<file path="config.mk">
export PLATFORM = asap7
export DESIGN_NAME = rf_write_arbiter_flat
export DESIGN_NICKNAME = d
export VERILOG_FILES = /design/src/rtl/rf_write_arbiter_pkg.sv /design/src/rtl/rf_write_arbiter_if.sv /design/src/rtl/rf_wr_onehot.sv /design/src/rtl/rf_write_arbiter.sv /design/src/flat_wrapper.sv
export SDC_FILE = /design/constraint.sdc
export NUM_CORES = 1
export LEC_CHECK = 0
export BUFFER_PORTS_ARGS = -buffer_cell BUFx4_ASAP7_75t_R
export CAP_MARGIN = 20
export CORE_MARGIN = 1.2
export CORE_UTILIZATION = 50
export CORNER = BC
export CTS_CLUSTER_DIAMETER = 25
export CTS_CLUSTER_SIZE = 10
export DETAILED_ROUTE_END_ITERATION = 6
export PLACE_DENSITY_LB_ADDON = 0.15
export SYNTH_ARGS = -nofsm -noshare
export SYNTH_HDL_FRONTEND = slang
export SYNTH_SLANG_ARGS = --single-unit
</file>
<file path="constraint.sdc">
# times in ps, capacitances in fF
create_clock -name clk -period 250 [get_ports clk]
set_input_delay 50 -clock clk [delete_from_list [all_inputs] [get_ports clk]]
set_output_delay 50 -clock clk [all_outputs]
set_load 1 [all_outputs]
</file>
<file path="src/rtl/rf_write_arbiter_pkg.sv">
// Shared constants and requester-id encoding for the register-file write arbiter.
package rf_write_arbiter_pkg;

    localparam int DATA_W = 32;
    localparam int ADDR_W = 4;
    localparam int NREG   = 1 << ADDR_W;
    localparam int PC_IDX = 15;
    localparam int LR_IDX = 14;

    // Identity of the requester that won the most recent transfer.
    typedef enum logic {
        REQ_A = 1'b0,
        REQ_B = 1'b1
    } req_id_e;

endpackage : rf_write_arbiter_pkg

</file>
<file path="src/rtl/rf_write_arbiter_if.sv">
// Request/grant handshake and registered write stage of the register-file write port.
interface rf_write_arbiter_if;
    import rf_write_arbiter_pkg::*;

    logic              hold;
    logic              a_valid;
    logic [ADDR_W-1:0] a_addr;
    logic [DATA_W-1:0] a_data;
    logic              a_ready;
    logic              b_valid;
    logic [ADDR_W-1:0] b_addr;
    logic [DATA_W-1:0] b_data;
    logic              b_ready;
    logic              wr_valid;
    logic [ADDR_W-1:0] wr_addr;
    logic [NREG-1:0]   wr_en;
    logic [DATA_W-1:0] wr_data;
    logic              pc_write;
    logic              conflict;

    // Arbiter side.
    modport slave (
        input  hold, a_valid, a_addr, a_data, b_valid, b_addr, b_data,
        output a_ready, b_ready, wr_valid, wr_addr, wr_en, wr_data, pc_write, conflict
    );

    // Requester / register-file side.
    modport master (
        output hold, a_valid, a_addr, a_data, b_valid, b_addr, b_data,
        input  a_ready, b_ready, wr_valid, wr_addr, wr_en, wr_data, pc_write, conflict
    );

endinterface : rf_write_arbiter_if

</file>
<file path="src/rtl/rf_wr_onehot.sv">
// Parameterized address-to-one-hot decoder with enable; all zero when disabled.
module rf_wr_onehot #(
    parameter int ADDR_W = 4,
    parameter int NREG   = 1 << ADDR_W
) (
    input  logic              i_en,
    input  logic [ADDR_W-1:0] i_addr,
    output logic [NREG-1:0]   o_onehot
);

    // One comparator per enable line.
    generate
        for (genvar gi = 0; gi < NREG; gi++) begin : g_dec
            assign o_onehot[gi] = i_en && (i_addr == ADDR_W'(gi));
        end
    endgenerate

endmodule : rf_wr_onehot

</file>
<file path="src/rtl/rf_write_arbiter.sv">
// Round-robin arbiter sharing the register-file write port between the ALU
// result (A) and the load/link result (B), with a one-cycle registered write stage.
module rf_write_arbiter
    import rf_write_arbiter_pkg::*;
(
    input  logic                clk,
    input  logic                rst_n,
    rf_write_arbiter_if.slave   bus
);

    req_id_e           r_last_grant;
    logic              r_wr_valid;
    logic [ADDR_W-1:0] r_wr_addr;
    logic [NREG-1:0]   r_wr_en;
    logic [DATA_W-1:0] r_wr_data;
    logic              r_pc_write;
    logic              r_conflict;

    logic              w_grant_a;
    logic              w_grant_b;
    logic              w_grant_any;
    logic [ADDR_W-1:0] w_sel_addr;
    logic [DATA_W-1:0] w_sel_data;
    logic [NREG-1:0]   w_en_next;
    logic              w_same_addr;

    // A wins when alone or when B had the last turn; B symmetrically. hold blocks both.
    assign w_grant_a   = !bus.hold && bus.a_valid && (!bus.b_valid || (r_last_grant == REQ_B));
    assign w_grant_b   = !bus.hold && bus.b_valid && (!bus.a_valid || (r_last_grant == REQ_A));
    assign w_grant_any = w_grant_a || w_grant_b;
    assign w_sel_addr  = w_grant_b ? bus.b_addr : bus.a_addr;
    assign w_sel_data  = w_grant_b ? bus.b_data : bus.a_data;
    assign w_same_addr = bus.a_valid && bus.b_valid && (bus.a_addr == bus.b_addr);

    assign bus.a_ready = w_grant_a;
    assign bus.b_ready = w_grant_b;

    rf_wr_onehot #(
        .ADDR_W (ADDR_W),
        .NREG   (NREG)
    ) u_onehot (
        .i_en     (w_grant_any),
        .i_addr   (w_sel_addr),
        .o_onehot (w_en_next)
    );

    // Write stage: valid/enable/pc flag follow the grant; address and data only load on a grant.
    always_ff @(posedge clk or negedge rst_n) begin
        if (!rst_n) begin
            r_wr_valid <= 1'b0;
            r_wr_addr  <= '0;
            r_wr_en    <= '0;
            r_wr_data  <= '0;
            r_pc_write <= 1'b0;
            r_conflict <= 1'b0;
        end else begin
            r_wr_valid <= w_grant_any;
            r_wr_en    <= w_en_next;
            r_pc_write <= w_grant_any && (w_sel_addr == ADDR_W'(PC_IDX));
            r_conflict <= w_same_addr;
            if (w_grant_any) begin
                r_wr_addr <= w_sel_addr;
                r_wr_data <= w_sel_data;
            end
        end
    end

    // Round-robin pointer: remembers the last requester that completed a transfer.
    always_ff @(posedge clk or negedge rst_n) begin
        if (!rst_n) begin
            r_last_grant <= REQ_B;
        end else if (w_grant_a) begin
            r_last_grant <= REQ_A;
        end else if (w_grant_b) begin
            r_last_grant <= REQ_B;
        end
    end

    assign bus.wr_valid = r_wr_valid;
    assign bus.wr_addr  = r_wr_addr;
    assign bus.wr_en    = r_wr_en;
    assign bus.wr_data  = r_wr_data;
    assign bus.pc_write = r_pc_write;
    assign bus.conflict = r_conflict;

endmodule : rf_write_arbiter

</file>
<file path="src/flat_wrapper.sv">
// flat-port wrapper written by rule: the top's interface ports become plain ports
module rf_write_arbiter_flat import rf_write_arbiter_pkg::*;
  (clk, rst_n, bus_hold, bus_a_valid, bus_a_addr, bus_a_data, bus_b_valid, bus_b_addr, bus_b_data, bus_a_ready, bus_b_ready, bus_wr_valid, bus_wr_addr, bus_wr_en, bus_wr_data, bus_pc_write, bus_conflict);
  rf_write_arbiter_if bus_i ();
  input  logic clk;
  input  logic rst_n;
  input wire logic [$bits(bus_i.hold)-1:0] bus_hold;
  input wire logic [$bits(bus_i.a_valid)-1:0] bus_a_valid;
  input wire logic [$bits(bus_i.a_addr)-1:0] bus_a_addr;
  input wire logic [$bits(bus_i.a_data)-1:0] bus_a_data;
  input wire logic [$bits(bus_i.b_valid)-1:0] bus_b_valid;
  input wire logic [$bits(bus_i.b_addr)-1:0] bus_b_addr;
  input wire logic [$bits(bus_i.b_data)-1:0] bus_b_data;
  output wire logic [$bits(bus_i.a_ready)-1:0] bus_a_ready;
  output wire logic [$bits(bus_i.b_ready)-1:0] bus_b_ready;
  output wire logic [$bits(bus_i.wr_valid)-1:0] bus_wr_valid;
  output wire logic [$bits(bus_i.wr_addr)-1:0] bus_wr_addr;
  output wire logic [$bits(bus_i.wr_en)-1:0] bus_wr_en;
  output wire logic [$bits(bus_i.wr_data)-1:0] bus_wr_data;
  output wire logic [$bits(bus_i.pc_write)-1:0] bus_pc_write;
  output wire logic [$bits(bus_i.conflict)-1:0] bus_conflict;
  assign bus_i.hold = bus_hold;
  assign bus_i.a_valid = bus_a_valid;
  assign bus_i.a_addr = bus_a_addr;
  assign bus_i.a_data = bus_a_data;
  assign bus_i.b_valid = bus_b_valid;
  assign bus_i.b_addr = bus_b_addr;
  assign bus_i.b_data = bus_b_data;
  assign bus_a_ready = bus_i.a_ready;
  assign bus_b_ready = bus_i.b_ready;
  assign bus_wr_valid = bus_i.wr_valid;
  assign bus_wr_addr = bus_i.wr_addr;
  assign bus_wr_en = bus_i.wr_en;
  assign bus_wr_data = bus_i.wr_data;
  assign bus_pc_write = bus_i.pc_write;
  assign bus_conflict = bus_i.conflict;
  rf_write_arbiter u_core (.clk(clk), .rst_n(rst_n), .bus(bus_i));
endmodule
</file>
### Word level (Yosys, flattened, before mapping)

Index checks and enable logic that the tools add are counted.

* flip-flop bits (word level): 56
* bits of input ports: 77
* output and inout bits: 57
* word-level logic and storage cells: 58

* equal/unequal tests: 16
* mux-type cells: 4
* bitwise gates (word level): 1
* reduce and logical (&&, ||, !) cells: 30

Operator list (number)
* $eq A4 B4 Y1 const B: 8
* $mux W32: 1
* $logic_and A1 B1 Y1: 22
* $eq A4 B3 Y1 const B: 4
* $eq A4 B2 Y1 const B: 2
* $eq A4 B1 Y1 const B: 1
* $eq A4 B4 Y1: 1
* $logic_not A4 Y1: 1
* $mux W4: 1
* $logic_not A1 Y1: 3
* $logic_or A1 B1 Y1: 3
* $mux W1: 2
* $reduce_bool A2 Y1: 1
* $not A1 Y1: 1

### Longest topological paths before layout

Gate-level depths: netlist of run 1.

* depth in word-level cells: 6
* mapped depth: 9
* gate-level depth less buffers: 7

### Modules after synthesis

A second synthesis of run 1 with hierarchy kept.

* cells, all modules: 219
* area total of the unflattened synthesis: 36.712 sq um

By module, submodules not included
* rf_write_arbiter: times used 1, cells each 194, area an instance 34.030 sq um, seq. area each 21.228 sq um
* rf_wr_onehot: times used 1, cells each 25, area an instance 2.683 sq um, seq. area each 0.000 sq um

### Least setup slack after synthesis of run 1

No wires, ideal clock.

* kind: input port to flip-flop
* start: input bus_a_valid
* end: register u_core.r_wr_data[21] (netlist: u_core.bus.wr_data[21])
* setup time: 15.2 ps
* arrival time: 169.1 ps
* required time: 234.8 ps
* setup slack: 65.7 ps
* cell stages on the path: 9
* path buffers: 2
* cell sequence: INVx2 OA21x2 NAND2x2 INVx4 BUFx12f BUFx12f NAND2x1 OA211x2 AOI21x1

* cells in the longest elaborated chain, start to end: 4
* elaborated cells on any way between the ends: 7
* classes of those cells: mux: 1; reduce/logical: 6

Ends and longest elaborated chain
* from (decl): line flat_wrapper.sv:8 `input wire logic [$bits(bus_i.a_valid)-1:0] bus_a_valid;`
* $logic_not A1 Y1: line rf_write_arbiter.sv:29 `assign w_grant_b = !bus.hold && bus.b_valid && (!bus.a_valid || (r_last_grant == REQ_A));`
* $logic_or A1 B1 Y1: line rf_write_arbiter.sv:29
* $logic_and A1 B1 Y1: line rf_write_arbiter.sv:29
* $mux W32 or $logic_or A1 B1 Y1 (tied branches): line rf_write_arbiter.sv:32, rf_write_arbiter.sv:30
* to (signal assigned): line rf_write_arbiter.sv:63 `r_wr_data <= w_sel_data;`
* to (decl): line rf_write_arbiter.sv:15 `logic [DATA_W-1:0] r_wr_data;`

Several ways; a longest one is shown, not always the timed one.
A chain may end at the register's enable or synchronous reset.

### Final worst setup path of run 1

* start: register u_core.r_last_grant
* end: output bus_b_ready

* cells in the longest elaborated chain, start to end: 3

Ends and longest elaborated chain
* from (decl): line rf_write_arbiter.sv:11 `req_id_e r_last_grant;`
* from (signal assigned): line rf_write_arbiter.sv:71 `r_last_grant <= REQ_B;`
* from (signal assigned): line rf_write_arbiter.sv:73 `r_last_grant <= REQ_A;`
* from (signal assigned): line rf_write_arbiter.sv:75 `r_last_grant <= REQ_B;`
* $not A1 Y1: line rf_write_arbiter.sv:29
* $logic_or A1 B1 Y1: line rf_write_arbiter.sv:29
* $logic_and A1 B1 Y1: line rf_write_arbiter.sv:29
* to (decl): line flat_wrapper.sv:15 `output wire logic [$bits(bus_i.b_ready)-1:0] bus_b_ready;`

No other way between the ends.

==> impl_metrics.ini, run 1 <==
[power]
p_per_area_mw_per_mm2 = 12300
p_leak_nw = 30.4
ir_drop_v = 0.00348

[floorplan]
start_util_pct = 52.0
dieWidth_um = 11.6
die_h_um = 11.6
row_count = 33
dieArea_um2 = 134
coreArea_um2 = 81.3
boundaryPins = 134

[detailed_routing]
wire_per_inst_um = 1.64
firstDrtPassIters = 3
via_count = 3256
drc = 0
wl_um = 915
via_per_inst = 5.84
ant_nets = 0
first_iter_violations = 104

[timing]
relSlewSlack_pct = 64.1
rsz0062_at_grt = no
period_needed_ps = 237
fmax_mhz = 4210
period_share_pct = 95.0
setup_viol = 0
fin_tns_setup_ps = 0
maxSlewViolCount = 0
final_hold_viol_count = 0
skew_ps = 4.33
hold_slack_ps = 12.4
worstMarginPinSlew_ps = 115

[clock_network]
clkTransAtPathRegs_ps = 38
max-clock-path-buffers = 2
postCtsHoldBufs = 0
clk_latency_ps = 43
cts_resized = 0
h-tree-depth = 2
cts_made_buffers = 5
cts_tree = built
cts_sinks = 55
root_buffer = BUFx2
cts_setup_buffers = 0

[global_routing]
grt_start_max_net_pins = 56
grt_pass1_wl_um = 1480
grt_overflow = 0
grt_pass1_vias = 3192
grtUsageTotal_pct = 8.35

[yosys]
yosysSeqAreaShare_pct = 49.3
yosys_warnings = 1
syn_inst = 309
syn_area_per_cell_um2 = 0.137
syn-cell-area_um2 = 42.3
synth_cell_type_count = 23
synth_seq_cells = 55

[worst_setup_path]
cp-start-kind = register
cp_max_fo = 14
cp_data_arrival_time_ps = 187
path_cells = OA21x2, NAND2x2, INVx4, BUFx4
worstSetupPathType = reg -> out
cp_data_required_time_ps = 200
worst_setup_path_end_kind = output port
slowest_delay_ps = 55
crit_slowest_cell = DFFASRHQNx1

[job]
maxCapViolCount = 0

[layout]
num_antenna_cells = 0
layout.cells.most_common = BUFx4
final_cell_mix = BUFx4, INVx1, DFFASRHQNx1, TIEHIx1, NAND2x1
layout-drive-gt1-share_pct = 39.4
area_growth_pct = 40.6
nets = 568
final_util_pct = 73.2

[place]
io_buffers = 133
place.gp.congestion = 0.534
dp_hpwl_um = 726

[status]
status = finished, final reports clean

[hold_path]
worstHoldPathType = in -> async
-- final cells by class --
cell class	count	area (um2)
sequential	55	20.8
timing repair buffer	138	14.2
fill	442	21.8
tap	66	1.92
clock inverter	3	0.277
clock buffer	5	0.365
tie	55	2.41
inverter	91	4.04
multi-input combinational	145	15.4
-- cells in the mapped netlist (all sizes together) --
library cell	n	share of area, %
AO33	1	0.34
TIEHI	1	0.10
BUF	17	4.6
OA21	4	0.97
AND2	4	0.83
AO21	5	1.0
DFFASRHQN	55	49
AO32	1	0.28
OAI21	2	0.55
INV	91	9.5
AND3	2	0.41
OA211	32	8.8
XNOR2	4	1.5
AOI21	35	9.7
NAND2	37	7.8
AND4	17	4.1
NOR2	1	0.21
-- power by group --
group	internal, mW	leakage, nW	switching, mW
clock	0.0381	0.429	0.113
combinational	0.142	23.7	0.111
sequential	0.299	6.32	0.0266
total	0.480	30.4	0.251
-- metal layers --
layer / wire [um] / global-route usage [%] / vias to the layer above / part of all wire, %
M7: 0 / 0 / - / 0
M6: 0 / 0 / 0 / 0
M5: 70 / 3.92 / 0 / 7.7
M4: 104 / 3.35 / 81 / 11
M3: 424 / 15.7 / 218 / 46
M2: 315 / 18.3 / 1678 / 34
M1: - / - / 1279 / -
-- per-stage QoR --
stage	total power, mW	instances	cell area [um2]	worst slack (ps)
2_1_floorplan	0.467	363	44.7	65.7
3_3_place_gp	0.586	550	58.8	31.4
3_5_place_dp	0.589	550	58.8	27.5
4_1_cts	0.735	558	59.5	13.2
5_1_grt	0.757	558	59.5	3.05
6_report	0.730	558	59.5	12.5
-- flip-flops by register name, summed over array words and instances (netlist names) --
name / flops
u_core.bus.wr_en: 15
u_core.bus.wr_data: 32
u_core.r_last_grant: 1
u_core.bus.conflict: 1
u_core.bus.wr_addr: 4
u_core.bus.pc_write: 1
u_core.bus.wr_valid: 1
-- kinds of logic (layout without fill, tap and decap cells) --
kind of cell | count (synthesis) | in the layout | synth area share, %
compound gates | 80 | 80 | 21.6
xor+xnor | 4 | 4 | 1.52
buf+inv | 108 | 237 | 14.1
flops | 55 | 55 | 49.3
other cells | 1 | 55 | 0.103
simple gates | 61 | 61 | 13.3
-- path summary, 6_finish.rpt --
kind | startpoint | endpoint | slack, ps | cells past startpoint
max in group asynchronous | rst_n | u_core.r_last_grant | 182 | 1
worst max-delay path | u_core.r_last_grant | bus_b_ready | 13 | 4
min in group clk | bus_hold | u_core.r_last_grant | 14 | 2
worst min-delay path | rst_n | u_core.bus.wr_data[27] | 12 | 1
worst max register to register | u_core.r_last_grant | u_core.bus.wr_data[18] | 42 | 7
worst min register to register | u_core.bus.wr_data[13] | u_core.bus.wr_data[13] | 40 | 1
-- critical path, delay by kind of cell, from the launching register on --
kind | cells | cell delay [ps]
buffers and inverters | 2 | 42
AO/OA/AOI/OAI | 1 | 25
AND/OR/NAND/NOR | 1 | 18
flip-flops | 1 | 55
Power figures use the tool's default switching activity.
==> inputs of run 2 (changes only) <==
--- a/config.mk
+++ b/config.mk
@@ -8,12 +8,15 @@
 export BUFFER_PORTS_ARGS = -buffer_cell BUFx4_ASAP7_75t_R
 export CAP_MARGIN = 20
 export CORE_MARGIN = 1.2
-export CORE_UTILIZATION = 50
+export CORE_UTILIZATION = 48
 export CORNER = BC
 export CTS_CLUSTER_DIAMETER = 25
 export CTS_CLUSTER_SIZE = 10
 export DETAILED_ROUTE_END_ITERATION = 6
 export PLACE_DENSITY_LB_ADDON = 0.15
+export REMOVE_ABC_BUFFERS = 1
 export SYNTH_ARGS = -nofsm -noshare
 export SYNTH_HDL_FRONTEND = slang
+export SYNTH_HIERARCHICAL = 1
+export SYNTH_MINIMUM_KEEP_SIZE = 0
 export SYNTH_SLANG_ARGS = --single-unit
==> run 2 against run 1 <==
Clock skew decreased by 1.7 ps. Power increased by 3.7%. Clock power increased by 11%. Fmax increased by 8.8%. Cell area decreased by 8.9%. Register-to-register slack got worse by 2 ps.
==> impl_metrics.ini, run 2 <==
[timing]
setup_viol = 0
skew_ps = 2.68
period_share_pct = 87.3
final_hold_viol_count = 0
rsz0062_at_grt = no
relSlewSlack_pct = 58.2
fmax_mhz = 4580
period_needed_ps = 218
maxSlewViolCount = 0
fin_tns_setup_ps = 0
worstMarginPinSlew_ps = 134

[worst_setup_path]
cp_data_required_time_ps = 200
worstSetupPathType = reg -> out
cp-start-kind = register
cp_data_arrival_time_ps = 168
path_buf_inv = 3
cp_max_fo = 7
crit_slowest_cell = DFFASRHQNx1
cp_top_family = flip-flops
r2r-start = u_core/r_last_grant
path_cells = INVx2, AO211x2, INVx3, BUFx4
r2r.worst_path.cells = 7
rr_endpoint = u_core/bus.wr_en[8]
worst_setup_path_end_kind = output port
slowest_delay_ps = 54
r2r_slack_ps = 40

[floorplan]
row_count = 31
dieArea_um2 = 124
die_h_um = 11.1
dieWidth_um = 11.1
coreArea_um2 = 72.8
start_util_pct = 50.5
boundaryPins = 134

[global_routing]
grt_overflow = 0
grtUsageTotal_pct = 8.57
grt_pass1_vias = 2755
grt_start_max_net_pins = 57
grt_pass1_wl_um = 1370

[clock_network]
cts_tree = built
cts_sinks = 56
root_buffer = BUFx2
cts_resized = 0
clkTransAtPathRegs_ps = 37
cts_setup_buffers = 0
max-clock-path-buffers = 2
clk_latency_ps = 42
h-tree-depth = 2
postCtsHoldBufs = 0
cts_made_buffers = 5

[power]
p_leak_nw = 26.1
p_per_area_mw_per_mm2 = 14000
ir_drop_v = 0.00512

[yosys]
synth_area_leader_cell = DFFASRHQNx1
synth_cell_type_count = 22
syn_area_per_cell_um2 = 0.168
syn-cell-area_um2 = 36.7
syn_inst = 219
yosysSeqAreaShare_pct = 57.8
yosys-top-cells-area = DFFASRHQNx1, OA222x2, INVx1, AND5x1, BUFx6f
synth_most_common_cell = INVx1
yosys_warnings = 34
synthArstFlopShare_pct = 100
synth_top_flop_cell = DFFASRHQNx1
synth_commonest_cells = INVx1, DFFASRHQNx1, OA222x2, AND5x1, BUFx2
synth_top_area_share_pct = 57.8
synth_seq_cells = 56

[detailed_routing]
ant_nets = 0
via_per_inst = 6.23
wl_um = 880
firstDrtPassIters = 4
wire_per_inst_um = 1.88
first_iter_violations = 49
drc = 0
via_count = 2908

[layout]
final_util_pct = 74.5
nets = 481
layout.cells.most_common = BUFx4
area_growth_pct = 47.7
final_cell_mix = BUFx4, INVx1, DFFASRHQNx1, TIEHIx1, OA222x2
largest_register_ffs = 32
layout-drive-gt1-share_pct = 51.9
num_antenna_cells = 0

[place]
dp_hpwl_um = 693
place.gp.congestion = 0.553
io_buffers = 133

[hold_path]
worstHoldPathType = in -> async

[job]
maxCapViolCount = 0

[status]
status = finished, final reports clean
==> run 2: cell count changes after synthesis, moves of 4 or more <==
cell / previous run / this run
AND5x1: 0 / 9
OA211x2: 32 / 0
NAND2x1: 36 / 5
INVx1: 89 / 59
BUFx6f: 1 / 5
AND4x1: 17 / 1
AOI21x1: 35 / 0
OA222x2: 0 / 32
AND3x1: 2 / 6
AO21x2: 0 / 4
==> run 2: worst max path at each step <==
stage / startpoint / endpoint / slack [ps] / cells past startpoint
2_1_floorplan: u_core/r_last_grant / u_core/bus.wr_en[0] / 26 / 7
3_3_place_gp: bus_b_valid / u_core/bus.wr_en[10] / 36 / 8
3_5_place_dp: bus_b_valid / u_core/bus.wr_en[0] / 33 / 8
4_1_cts: u_core/r_last_grant / bus_b_ready / 31 / 4
5_1_grt: u_core/r_last_grant / bus_b_ready / 24 / 4
6_report: u_core/r_last_grant / bus_b_ready / 32 / 4
==> run 2: stage by stage <==
step           hold slack (ps)  total power [mW]  setup WS [ps]  area (um2)  std cells
3_5_place_dp              48.5             0.599           32.5        53.5        459
5_1_grt                   14.8             0.779           23.7        54.2        467
3_3_place_gp              48.5             0.597           35.8        53.5        459
6_report                  8.12             0.757           31.7        54.2        467
2_1_floorplan             24.2             0.462           26.4        37.7        260
4_1_cts                   19.6             0.761           30.8        54.2        467
==> run 2: cells by family (layout without fill, tap and decap cells) <==
family | after synthesis | after routing | share of synthesized area [%]
compound gates | 46 | 46 | 19.4
xor+xnor | 4 | 4 | 1.75
buf+inv | 80 | 211 | 12.1
flops | 56 | 56 | 57.8
other cells | 1 | 56 | 0.119
simple gates | 32 | 32 | 8.86
==> run 2: worst register-to-register path, stage delays in order, from the launching register on <==
cell,delay (ps)
DFFASRHQNx1,54
INVx2,11
AO211x2,31
INVx3,11
AND2x2,16
AO21x2,30
INVx2,17
AND5x1,28
==> run 2: metal layers <==
metal  track usage, %  vias up  routed length, um
M7                  0        -                  0
M6                  0        0                  0
M5               4.71        0                 71
M4               3.96       74                120
M3               15.6      245                402
M2               18.2     1514                285
M1                  -     1075                  -
==> run 2: area by class of cell <==
type / count / area (um2)
Clock buffer: 6 / 0.598
Tap cell: 62 / 1.81
Clock inverter: 2 / 0.160
Sequential cell: 56 / 21.2
Multi-Input combinational cell: 82 / 11.0
Tie cell: 56 / 2.45
Timing Repair Buffer: 137 / 13.9
Fill cell: 361 / 18.6
Inverter: 66 / 3.03
==> run 2: report_power, final <==
| part | total (mW) | leakage (nW) | internal (mW) | switching [mW] |
|---|---|---|---|---|
| Sequential | 0.327 | 6.47 | 0.313 | 0.0141 |
| Combinational | 0.263 | 19.1 | 0.158 | 0.105 |
| Clock | 0.167 | 0.560 | 0.0604 | 0.106 |
